==> config.mk <==
export PLATFORM = ihp-sg13g2
export DESIGN_NAME = mux_rr_arbiter
export DESIGN_NICKNAME = d
export VERILOG_FILES = /design/src/rtl/mux_rr_arbiter.sv
export SDC_FILE = /design/constraint.sdc
export NUM_CORES = 1
export LEC_CHECK = 0
export BUFFER_PORTS_ARGS = -buffer_cell sg13g2_buf_2
export CORE_AREA = 35 35 98 101
export DETAILED_ROUTE_END_ITERATION = 12
export DIE_AREA = 0 0 133 136
export SYNTH_ARGS = -nofsm -noshare
export SYNTH_HDL_FRONTEND = slang
export SYNTH_SLANG_ARGS = --single-unit
==> constraint.sdc <==
create_clock -name clk -period 1.4 [get_ports clk]
set_input_delay 0.14 -clock clk [delete_from_list [all_inputs] [get_ports clk]]
set_output_delay 0.14 -clock clk [all_outputs]
set_load 0.005 [all_outputs]
==> src/rtl/mux_rr_arbiter.sv <==
// Round-robin arbiter sharing one 4:1 data mux between four requesters,
// with a bounded per-holder tenure and bubble-free handoff.
module mux_rr_arbiter #(
  parameter int WIDTH    = 1,
  parameter int MAX_HOLD = 4
) (
  input  logic               clk,
  input  logic               rst,
  input  logic [3:0]         req,
  input  logic [4*WIDTH-1:0] i,
  output logic [3:0]         grant,
  output logic [1:0]         select,
  output logic               busy,
  output logic [WIDTH-1:0]   y_out
);

  localparam int HW = (MAX_HOLD > 1) ? $clog2(MAX_HOLD) : 1;
  localparam logic [HW-1:0] HOLD_LAST = HW'(MAX_HOLD - 1);

  typedef enum logic {IDLE, GRANT} state_t;

  state_t        state;
  logic [1:0]    ptr;
  logic [HW-1:0] hold_cnt;

  logic [1:0]       search_start;
  logic             found;
  logic [1:0]       winner;
  logic             release_now;
  logic [WIDTH-1:0] lane [4];

  // First requester at or after start, wrapping mod 4; {found, index}.
  function automatic logic [2:0] pick(input logic [3:0] r, input logic [1:0] start);
    logic [2:0] res;
    logic [1:0] k;
    res = '0;
    for (int off = 3; off >= 0; off--) begin
      k = start + 2'(off);
      if (r[k]) res = {1'b1, k};
    end
    return res;
  endfunction

  always_comb begin
    search_start = (state == IDLE) ? ptr : select + 2'd1;
    {found, winner} = pick(req, search_start);
    release_now = !req[select] || (hold_cnt == HOLD_LAST);
  end

  always_ff @(posedge clk) begin
    if (rst) begin
      state    <= IDLE;
      grant    <= '0;
      select   <= '0;
      ptr      <= '0;
      hold_cnt <= '0;
    end else begin
      case (state)
        IDLE: begin
          if (found) begin
            grant    <= 4'b0001 << winner;
            select   <= winner;
            hold_cnt <= '0;
            state    <= GRANT;
          end
        end
        GRANT: begin
          if (release_now) begin
            ptr <= select + 2'd1;
            if (found) begin
              grant    <= 4'b0001 << winner;
              select   <= winner;
              hold_cnt <= '0;
            end else begin
              grant    <= '0;
              hold_cnt <= '0;
              state    <= IDLE;
            end
          end else begin
            hold_cnt <= hold_cnt + 1'b1;
          end
        end
        default: state <= IDLE;
      endcase
    end
  end

  for (genvar k = 0; k < 4; k++) begin : g_lane
    assign lane[k] = i[k*WIDTH +: WIDTH];
  end

  assign busy  = |grant;
  assign y_out = busy ? lane[select] : '0;

endmodule
==> results summary, run 1 <==
Counting every instance in the synthesized netlist gives 106. The worst-case hold slack is around 0.20 ns. IR analysis of the VDD net gives a maximum drop of 4.09 mV. The path type of the worst min-delay path is in2reg. The worst-margin pin slew came out at 0.296 ns. The final layout net count is 150. The number of diodes added for antenna fixing is 0.

The number of buffers and inverters on the critical path is 0. The sequential share of the synthesized area is 0.357. The analysis attributes to cell leakage a power of about 130 nW. The count of state elements after synthesis came out at 11. The via count came out at around 820. The final HPWL from detailed placement came out at roughly 2800 um. The number of antenna violations at the first check in global routing is 0. STA puts the critical path data required time at about 1.5 ns. The total number of tap cells is 0. The standard cell core area came out at about 3800 um2. The top cell family by delay on the critical path is compound AO/OA/AOI/OAI gates.

For this configuration, the core starts out at a cell density of 0.397. After routing the design area is approximately 1700 um2. The die width came out at ~130 um. The buffers inserted during post-CTS setup optimization is 0. The number of clock sinks seen by CTS came out at 11. The count of pins over their slew limit came out at 0. The type of origin of the critical path is a flip-flop. The run finished with clean final reports. The maximum frequency from static timing analysis came out at roughly 770 MHz. The average wire per cell in the routed design came out at approximately 23 um. The first TritonRoute pass finished after 4 iterations. The die covers roughly 18,000 um2. The total global-route track usage is 0.0245. The post-layout instance count excluding filler cells came out at 139. The final critical path time including I/O delays and setup came out at 1.30 ns. The number of top-level pins came out at 18. In the routed layout, each cell is associated on average with a via count of approximately 5.9.

In this run, post-CTS hold repair placed 0 buffers. The count of cell types in the netlist is 26. The ratio of final minimum period to clock period came out at 0.928.

The die is ~140 um tall. The total of warnings raised by yosys came out at 1. At the worst endpoint, the arrival time is approximately 1.4 ns. Global routing finished with a remaining overflow of 0. The worst setup path is of the reg2reg kind.

The max-cap check violation count came out at 0. Along the worst path, the maximum fanout reaches 6. The starting DRC count in detailed routing came out at 31.

The largest individual stage delay along the critical path comes from the cell a221oi_1. The final wirelength came out at between 3000 and 4000 um. In this run the number of H-tree levels came out at 1. The number of global-route vias before repair came out at ~840. The detail route stage leaves a number of antenna-violating nets equal to 0. The worst-case clock buffer depth came out at 2.

The number of placed instances, taps included came out at around 140. The ratio of cells with drive above 1 in the final layout came out at 0.144. The area growth from synthesis to layout is 15.5%. The count of standard-cell rows came out at 16. Walking the worst path, the cells encountered are xnor2_1 > a21oi_1 > a221oi_1 > a221oi_1 > a21o_1. Setup repair after global routing left no endpoint under its margin.

The clock arrives with around 0.013 ns of skew. The first global-routing pass estimated 5000 um of wire. The clock input transition at the sequential cells of the worst setup and hold paths came out at ~0.080 ns.

The number of clock buffers added by TritonCTS is 3. The worst slew margin relative to its limit is 0.882. The sort of element at the end of the critical path is a flip-flop. The summed negative setup slack over all endpoints came out at 0 ns. After synthesis, the mean cell area works out to ~14 um2. The clock insertion delay at the later pin of the skew report came out at about 0.17 ns. The number of max-fanout violations in the final report came to 0. The hold violation count in the final report is 0. CTS placed an instance of buf_2 at the clock tree root.

Counting stages on the worst path, the most repeated cell is a221oi_1. The setup violation total in the final timing report came out at 0. During placement, the flow inserted port buffers numbering 17.

The post-synth design cell area is around 1500 um2. The overall power after layout is just under 0.8 mW. The final RePlAce weighted congestion came out at approximately 0.50. The largest single stage delay on the critical path is roughly 0.29 ns. The filler cell count is 250. For this design the ratio of total power to cell area is roughly 450 nW/um2.

The number of gates resized after CTS was 0. For this run, design rule violations remaining after detail routing come to 0. The instance area at placement is 1710 um2. The largest net degree at the start of global routing came out at 9. The clock tree from TritonCTS is built.
==> layout make-up <==
type / instances / area (um2) / share of cell area
inverter: 10 / 54.4 / 0.0312
timing repair buffer: 22 / 191 / 0.109
sequential: 11 / 539 / 0.309
multi-input combinational: 81 / 847 / 0.486
clock inverter: 1 / 5.44 / 0.00312
clock buffer: 3 / 27.2 / 0.0156
tie: 11 / 79.8 / 0.0458
==> cell usage in the layout, fill, tap and decap left out, types with 2 or more instances in the layout <==
cell type,instances
dfrbpq_1,11
nor2_1,10
o21ai_1,4
nor2b_1,3
buf_2,20
a21o_1,5
a22oi_1,3
mux2_1,2
buf_1,5
tiehi,11
inv_1,11
nand2_1,11
nand3b_1,2
nor3_1,4
and2_1,6
a21oi_1,8
nand4_1,5
mux4_1,2
a221oi_1,4
nand3_1,5
nand2b_1,3
==> final timing paths <==
kind         cells past startpoint  startpoint       end  slack (ns)
min                              3         rst  grant[0]        0.20
max reg2reg                      5   select[0]  grant[2]        0.10
min reg2reg                      2    grant[3]  grant[3]        0.33
max                              5   select[0]  grant[2]        0.10
==> tightest hold or removal path, cell delays in order <==
cell and delay (ns):
buf_2 0.09, nor3_1 0.05, a21o_1 0.08
==> per-stage QoR <==
stage | util | setup slack (ns)
floorplan | - | 0.259
global placement | 0.450 | 0.223
CTS | 0.458 | 0.150
finish | 0.458 | 0.101
global route | 0.458 | 0.0369
detailed placement | 0.450 | 0.171
==> power by group <==
group          switching [mW]  total (mW)  internal, mW
logic                  0.0994       0.191        0.0919
registers              0.0189       0.475         0.456
clock network          0.0681       0.113        0.0451
==> cells in the mapped netlist, drive strengths merged <==
library cell | number | area (um2)
nand4 | 5 | 54.4
nor2b | 3 | 27.2
and2 | 6 | 54.4
or2 | 1 | 9.07
nor4 | 1 | 10.9
nand3b | 2 | 25.4
inv | 10 | 54.4
a22oi | 3 | 32.5
nor3 | 4 | 36.3
dfrbpq | 11 | 539
nand2b | 3 | 27.2
a21o | 5 | 63.5
o21ai | 4 | 36.3
or4 | 1 | 14.5
buf | 3 | 61.7
a221oi | 4 | 58.1
mux4 | 2 | 76.2
nor2 | 10 | 72.6
tiehi | 1 | 7.26
xnor2 | 1 | 14.5
a21oi | 8 | 72.6
nand2 | 11 | 79.8
nand3 | 5 | 45.4
mux2 | 2 | 36.3
==> cells by family after synthesis <==
| family | count (synthesis) | synth area share |
|---|---|---|
| muxes | 4 | 0.0745 |
| xor gates and xnor gates | 1 | 0.00962 |
| DFF | 11 | 0.357 |
| other | 1 | 0.00481 |
| buffers and inverters | 13 | 0.0769 |
| and+or+nand+nor | 52 | 0.303 |
| AOI/OAI and AO/OA | 24 | 0.174 |
==> sequential cells by signal, indices dropped and copies added, names as in the netlist <==
| signal | cells |
|---|---|
| ptr | 2 |
| hold_cnt | 2 |
| select | 2 |
| grant | 4 |
| state | 1 |
==> layer usage <==
metal / routed length (um) / up-vias / global-route usage
Metal5: 0 / - / 0
Metal4: 104 / 0 / 0
Metal3: 1580 / 19 / 0.0434
Metal2: 1580 / 360 / 0.0558
Metal1: - / 439 / -
(Power assumes the default switching activity.)
==> run 2, diff against run 1 <==
--- a/config.mk
+++ b/config.mk
@@ -6,9 +6,9 @@
 export NUM_CORES = 1
 export LEC_CHECK = 0
 export BUFFER_PORTS_ARGS = -buffer_cell sg13g2_buf_2
-export CORE_AREA = 35 35 98 101
+export CORE_MARGIN = 35
+export CORE_UTILIZATION = 35
 export DETAILED_ROUTE_END_ITERATION = 12
-export DIE_AREA = 0 0 133 136
 export SYNTH_ARGS = -nofsm -noshare
 export SYNTH_HDL_FRONTEND = slang
 export SYNTH_SLANG_ARGS = --single-unit
==> results summary, run 2 (synthesized netlist as in run 1, its figures left out) <==
Setup repair after global routing missed its margin: no (unchanged). The final HPWL from detailed placement is 2760 um (was 2790 um). The length in cells of the worst reg-to-reg path is 5 (unchanged). The total CTS buffers was 3 (unchanged).

The peak supply drop is 4.58 mV (was 4.09 mV). The summed negative setup slack over all endpoints is 0 ns (unchanged). The maximum frequency from static timing analysis is 760 MHz (was 770 MHz). The clock tree from TritonCTS is built (unchanged). The type of origin of the critical path is a flip-flop (unchanged). The number of max-fanout violations in the final report came out at 0 (unchanged).

The clock insertion delay at the later pin of the skew report is 0.17 ns (about the same). The number of nets with antenna violations after detailed routing was 0 (unchanged). The path type of the worst min-delay path is in2reg (unchanged). The number of clock sinks seen by CTS was 11 (unchanged). The die area came out at 18,400 um2 (was 18,100 um2). The remaining global-route overflow came out at 0 (unchanged).

The post-layout instance count excluding filler cells came out at 140 (was 139). The count of standard-cell rows was 16 (unchanged). The hold violation count in the final report is 0 (unchanged). The origin of the critical flop-to-flop path is select[0] (unchanged).

The post-cts hold buffer count is 0 (unchanged). The register name with the most flops was grant (unchanged). The flip-flop and latch area was 539 um2 (unchanged).

The number of top-level pins came out at 18 (unchanged). The number of global-route vias before repair is 854 (was 843). The worst-case clock buffer depth came out at 2 (unchanged). The data arrival time at the worst-slack endpoint was 1.38 ns (was 1.37 ns). The number of diodes added for antenna fixing was 0 (unchanged).

Outcome: finished, final reports clean (unchanged). The total number of tap cells is 0 (unchanged). The largest net degree at the start of global routing is 9 (unchanged).

The ratio of final minimum period to clock period came to 0.940 (was 0.928). The final layout net count is 151 (was 150). The static leakage came out at 141 nW (was 132 nW). The worst setup path category is reg2reg (unchanged). The initial core utilization is 0.382 (was 0.397). The number of H-tree branching levels came out at 1 (unchanged). The total global-route track usage is 0.0242 (was 0.0245). The final wirelength came out at 3280 um (was 3260 um). The worst slew margin relative to its limit came out at 0.891 (was 0.882).

The quantity of I/O buffers inserted on ports came out at 17 (unchanged). The destination of the worst hold path is select[1] (was grant[0]). The peak fanout along the critical path was 8 (was 6). The number of gates resized after cts is 0 (unchanged). The setup violation total in the final timing report came out at 0 (unchanged). The count of pins over their slew limit is 0 (unchanged). The total power per unit cell area was 448 nW/um2 (was 447 nW/um2). The combined area of the multi-input logic cells is 847 um2 (unchanged). The final critical path time including I/O delays and setup was 1.32 ns (was 1.30 ns). Highest-count cells in the layout ignoring fill and taps: 20 x buf_2, 11 x inv_1, 11 x nand2_1, 11 x dfrbpq_1, 11 x tiehi (unchanged). The standard cell core area came out at 3950 um2 (was 3800 um2). The starting DRC count in detailed routing is 18 (was 31). The depth of the worst hold-timing path came out at 2 (was 3).

The number of antenna violations at the first check in global routing is 0 (unchanged). The max-cap check violation count came out at 0 (unchanged). The clock input transition at the sequential cells of the worst setup and hold paths was 0.07 ns (was 0.08 ns). The first-pass detailed-route iteration total came to 4 (unchanged).

The sort of element at the end of the critical path is a flip-flop (unchanged). The post-route clock skew came out at 0.00308 ns (was 0.0134 ns). The number of placed instances, taps included came out at 135 (unchanged). The vias per cell came out at 5.76 (was 5.88). The overall power after layout is 0.785 mW (was 0.780 mW).

The buffers inserted during post-CTS setup optimization was 0 (unchanged). The number of flip-flops under the largest register name came out at 4 (unchanged). The die width is 136 um (was 133 um). The layout-stage area growth over the synthesis result is 16.0% (was 15.5%). The ratio of cells with drive above 1 in the final layout was 0.143 (was 0.144). The filler cell count was 260 (was 250). The most common library cell in the layout ignoring fill and taps is buf_2 (unchanged). The height of the chip came out at 136 um (about the same). The final RePlAce weighted congestion came to 0.516 (was 0.501).

The DRC violations left is 0 (unchanged). The worst reg-to-reg setup slack came out at 0.08 ns (was 0.10 ns). The required time of the critical path came out at 1.46 ns (was 1.47 ns). The hold path startpoint is rst (unchanged).

The worst-margin pin slew came to 0.274 ns (was 0.296 ns). The master cell of the clock root buffer is buf_2 (unchanged). The first-pass GRT wire length is 5020 um (was 5000 um). The via count came out at 807 (was 818). The average wire per cell in the routed design came to 23.4 um (was 23.5 um).

The endpoint of the worst register-to-register path is grant[2] (unchanged).
run 2: power by group:
group,internal (mW),switching [mW]
Combinational,0.0934,0.0989
Clock,0.0452,0.0710
Sequential,0.456,0.0201
Total,0.594,0.190
run 2: per-layer routing:
metal | track usage | vias up | wire length, um
Metal5 | 0 | - | 0
Metal4 | 0 | 0 | 50
Metal3 | 0.0414 | 17 | 1580
Metal2 | 0.0571 | 349 | 1640
Metal1 | - | 441 | -
run 2: metrics by stage:
step	worst slack [ns]	hold WS [ns]	utilization	area (um2)
6_report	0.0843	0.134	0.443	1750
5_1_grt	0.00478	0.129	0.443	1750
3_3_place_gp	0.146	0.302	0.433	1710
2_1_floorplan	0.259	0.268	-	1580
3_5_place_dp	0.0773	0.301	0.433	1710
4_1_cts	0.0517	0.131	0.442	1740
run 2: how the worst max path moves through the flow:
stage / start / to / slack (ns) / cells past startpoint
4_1_cts: select[0] / grant[2] / 0.05 / 5
3_3_place_gp: select[0] / grant[2] / 0.15 / 5
6_report: select[0] / grant[2] / 0.08 / 5
3_5_place_dp: select[0] / grant[2] / 0.08 / 5
2_1_floorplan: select[0] / grant[2] / 0.26 / 6
5_1_grt: select[0] / grant[2] / 0.005 / 5
run 2: final cells by class:
type                       instances  share of cell area
sequential                        11               0.308
timing repair buffer              23               0.113
inverter                          10              0.0311
multi-input combinational         81               0.484
clock inverter                     1             0.00311
clock buffer                       3              0.0155
tie                               11              0.0456
run 2: worst max-delay path: stages (launching register included):
cell      delay [ns]
dfrbpq_1        0.32
xnor2_1         0.21
a21oi_1         0.11
a221oi_1        0.27
a221oi_1        0.15
a21o_1          0.14
==> run 3, diff against run 2 <==
--- a/config.mk
+++ b/config.mk
@@ -9,6 +9,7 @@
 export CORE_MARGIN = 35
 export CORE_UTILIZATION = 35
 export DETAILED_ROUTE_END_ITERATION = 12
+export RECOVER_POWER = 100
 export SYNTH_ARGS = -nofsm -noshare
 export SYNTH_HDL_FRONTEND = slang
 export SYNTH_SLANG_ARGS = --single-unit
==> results summary, run 3 (synthesized netlist as in run 1, its figures left out) <==
The worst slew margin relative to its limit came out at 0.891 (about the same). The final HPWL from detailed placement is 2760 um (unchanged). The total non-filler cell area in the finished layout came out at 1730 um2 (was 1750 um2). The count of standard-cell rows came out at 16 (unchanged). The required time of the critical path came out at 1.46 ns (about the same).

The path type of the worst min-delay path is in2reg (unchanged). The remaining global-route overflow is 0 (unchanged). The standard cell core area was 3950 um2 (unchanged).

The flip-flop and latch area came out at 539 um2 (unchanged). The endpoint of the worst register-to-register path is grant[2] (unchanged). The overall power after layout was 0.778 mW (was 0.785 mW). The layout-stage area growth over the synthesis result came to 14.9% (was 16.0%). The peak supply drop is 4.59 mV (was 4.58 mV). The origin of the critical flop-to-flop path is select[0] (unchanged).

The maximum frequency from static timing analysis is 761 MHz (was 760 MHz). The clock insertion delay at the later pin of the skew report was 0.17 ns (about the same). The master cell of the clock root buffer is buf_2 (unchanged). The number of clock sinks seen by CTS is 11 (unchanged). The worst-case hold slack was 0.137 ns (was 0.134 ns). Setup repair after global routing missed its margin: no (unchanged). The combined area of the multi-input logic cells is 847 um2 (unchanged). The launching element of the worst setup path is select[0] (unchanged). The final critical path time including I/O delays and setup came out at 1.31 ns (was 1.32 ns). The largest net degree at the start of global routing came out at 9 (unchanged). The DRC violations left is 0 (unchanged). The wire length on Metal3 came out at 1580 um (about the same). The vias per cell is 5.79 (was 5.76). The number of H-tree branching levels came out at 1 (unchanged). The post-cts hold buffer count is 0 (unchanged). The routed length on Metal4 was 50 um (unchanged).

The initial core utilization came out at 0.382 (unchanged). The number of global-route vias before repair is 854 (unchanged). The max-cap check violation count is 0 (unchanged). The length in cells of the worst reg-to-reg path was 5 (unchanged).

The quantity of I/O buffers inserted on ports is 17 (unchanged). The hold path startpoint was rst (unchanged). The first-pass detailed-route iteration total is 4 (unchanged).

The post-layout instance count excluding filler cells is 140 (unchanged). The sort of element at the end of the critical path is a flip-flop (unchanged). The post-route clock skew is 0.00277 ns (was 0.00308 ns). The hold violation count in the final report came out at 0 (unchanged). The peak fanout along the critical path is 8 (unchanged). The number of antenna violations at the first check in global routing was 0 (unchanged). The number of placed instances, taps included came out at 135 (unchanged). The total global-route track usage is 0.0242 (unchanged). The ratio of final minimum period to clock period came to 0.938 (was 0.940). The final wirelength is 3270 um (was 3280 um). The final RePlAce weighted congestion is 0.516 (unchanged). The depth of the worst hold-timing path came to 2 (unchanged). The filler cell count came out at 265 (was 260). The number of nets with antenna violations after detailed routing came out at 0 (unchanged). The worst setup path category is reg2reg (unchanged). The via count was 810 (was 807). The pre-CTS setup slack is 0.0773 ns (unchanged). The summed negative setup slack over all endpoints is 0 ns (unchanged).

The type of origin of the critical path was a flip-flop (unchanged). The least setup slack across all paths after layout came to 0.0861 ns (was 0.0843 ns). The number of flip-flops under the largest register name is 4 (unchanged). The ratio of cells with drive above 1 in the final layout is 0.0786 (was 0.143). The average wire per cell in the routed design is 23.3 um (was 23.4 um). The count of pins over their slew limit was 0 (unchanged).

The data arrival time at the worst-slack endpoint came out at 1.38 ns (about the same). The routed length on Metal2 is 1640 um (about the same). The total number of tap cells came to 0 (unchanged). The static leakage is 141 nW (about the same). The worst-margin pin slew is 0.274 ns (about the same). The die width is 136 um (unchanged). The final core utilization is 0.439 (was 0.443).

The starting DRC count in detailed routing is 14 (was 18). The number of gates resized after cts came out at 0 (unchanged). The number of top-level pins came out at 18 (unchanged).

The clock tree from TritonCTS is built (unchanged). The clock input transition at the sequential cells of the worst setup and hold paths is 0.07 ns (about the same). The number of diodes added for antenna fixing came to 0 (unchanged).

The number of max-fanout violations in the final report is 0 (unchanged). Outcome: finished, final reports clean (unchanged). The worst reg-to-reg setup slack came out at 0.09 ns (was 0.08 ns). The worst-case clock buffer depth is 2 (unchanged). The setup violation total in the final timing report came to 0 (unchanged). The buffers inserted during post-CTS setup optimization is 0 (unchanged). The final layout net count is 151 (unchanged). The most common library cell in the layout ignoring fill and taps is buf_1 (was buf_2). The instance area at placement is 1710 um2 (unchanged). The die area came to 18,400 um2 (unchanged).

The destination of the worst hold path is select[1] (unchanged). The height of the chip is 136 um (unchanged). The total CTS buffers came out at 3 (unchanged). The register name with the most flops is grant (unchanged). The total power per unit cell area came out at 448 nW/um2 (about the same). The first-pass GRT wire length came to 5020 um (unchanged).
run 3: changes by cell type in the layout (fill, tap and decap cells not counted):
cell,previous run,this run
buf_1,6,15
buf_2,20,11
run 3: final cells by class:
| class | count | share of cell area |
|---|---|---|
| multi-input combinational | 81 | 0.488 |
| clock buffer | 3 | 0.0157 |
| sequential | 11 | 0.311 |
| tie | 11 | 0.0460 |
| clock inverter | 1 | 0.00314 |
| timing repair buffer | 23 | 0.105 |
| inverter | 10 | 0.0314 |
run 3: worst max-delay path: stages, from the launching register on:
cell	delay, ns
dfrbpq_1	0.32
xnor2_1	0.21
a21oi_1	0.11
a221oi_1	0.27
a221oi_1	0.15
a21o_1	0.14
run 3: layer usage:
metal | track usage | vias up | share of wire
Metal1 | - | 441 | -
Metal4 | 0 | 0 | 0.015
Metal2 | 0.0571 | 352 | 0.50
Metal3 | 0.0414 | 17 | 0.48
Metal5 | 0 | - | 0
run 3: worst max-delay path by stage:
stage | to | slack, ns | depth (start not counted)
CTS | grant[2] | 0.05 | 5
global placement | grant[2] | 0.15 | 5
floorplan | grant[2] | 0.26 | 6
finish | grant[2] | 0.09 | 5
detailed placement | grant[2] | 0.08 | 5
global route | grant[2] | 0.005 | 5
run 3: power by group:
part / total (mW) / switching (mW) / internal (mW)
Combinational: 0.186 / 0.0986 / 0.0870
Sequential: 0.476 / 0.0200 / 0.456
Clock: 0.116 / 0.0707 / 0.0452
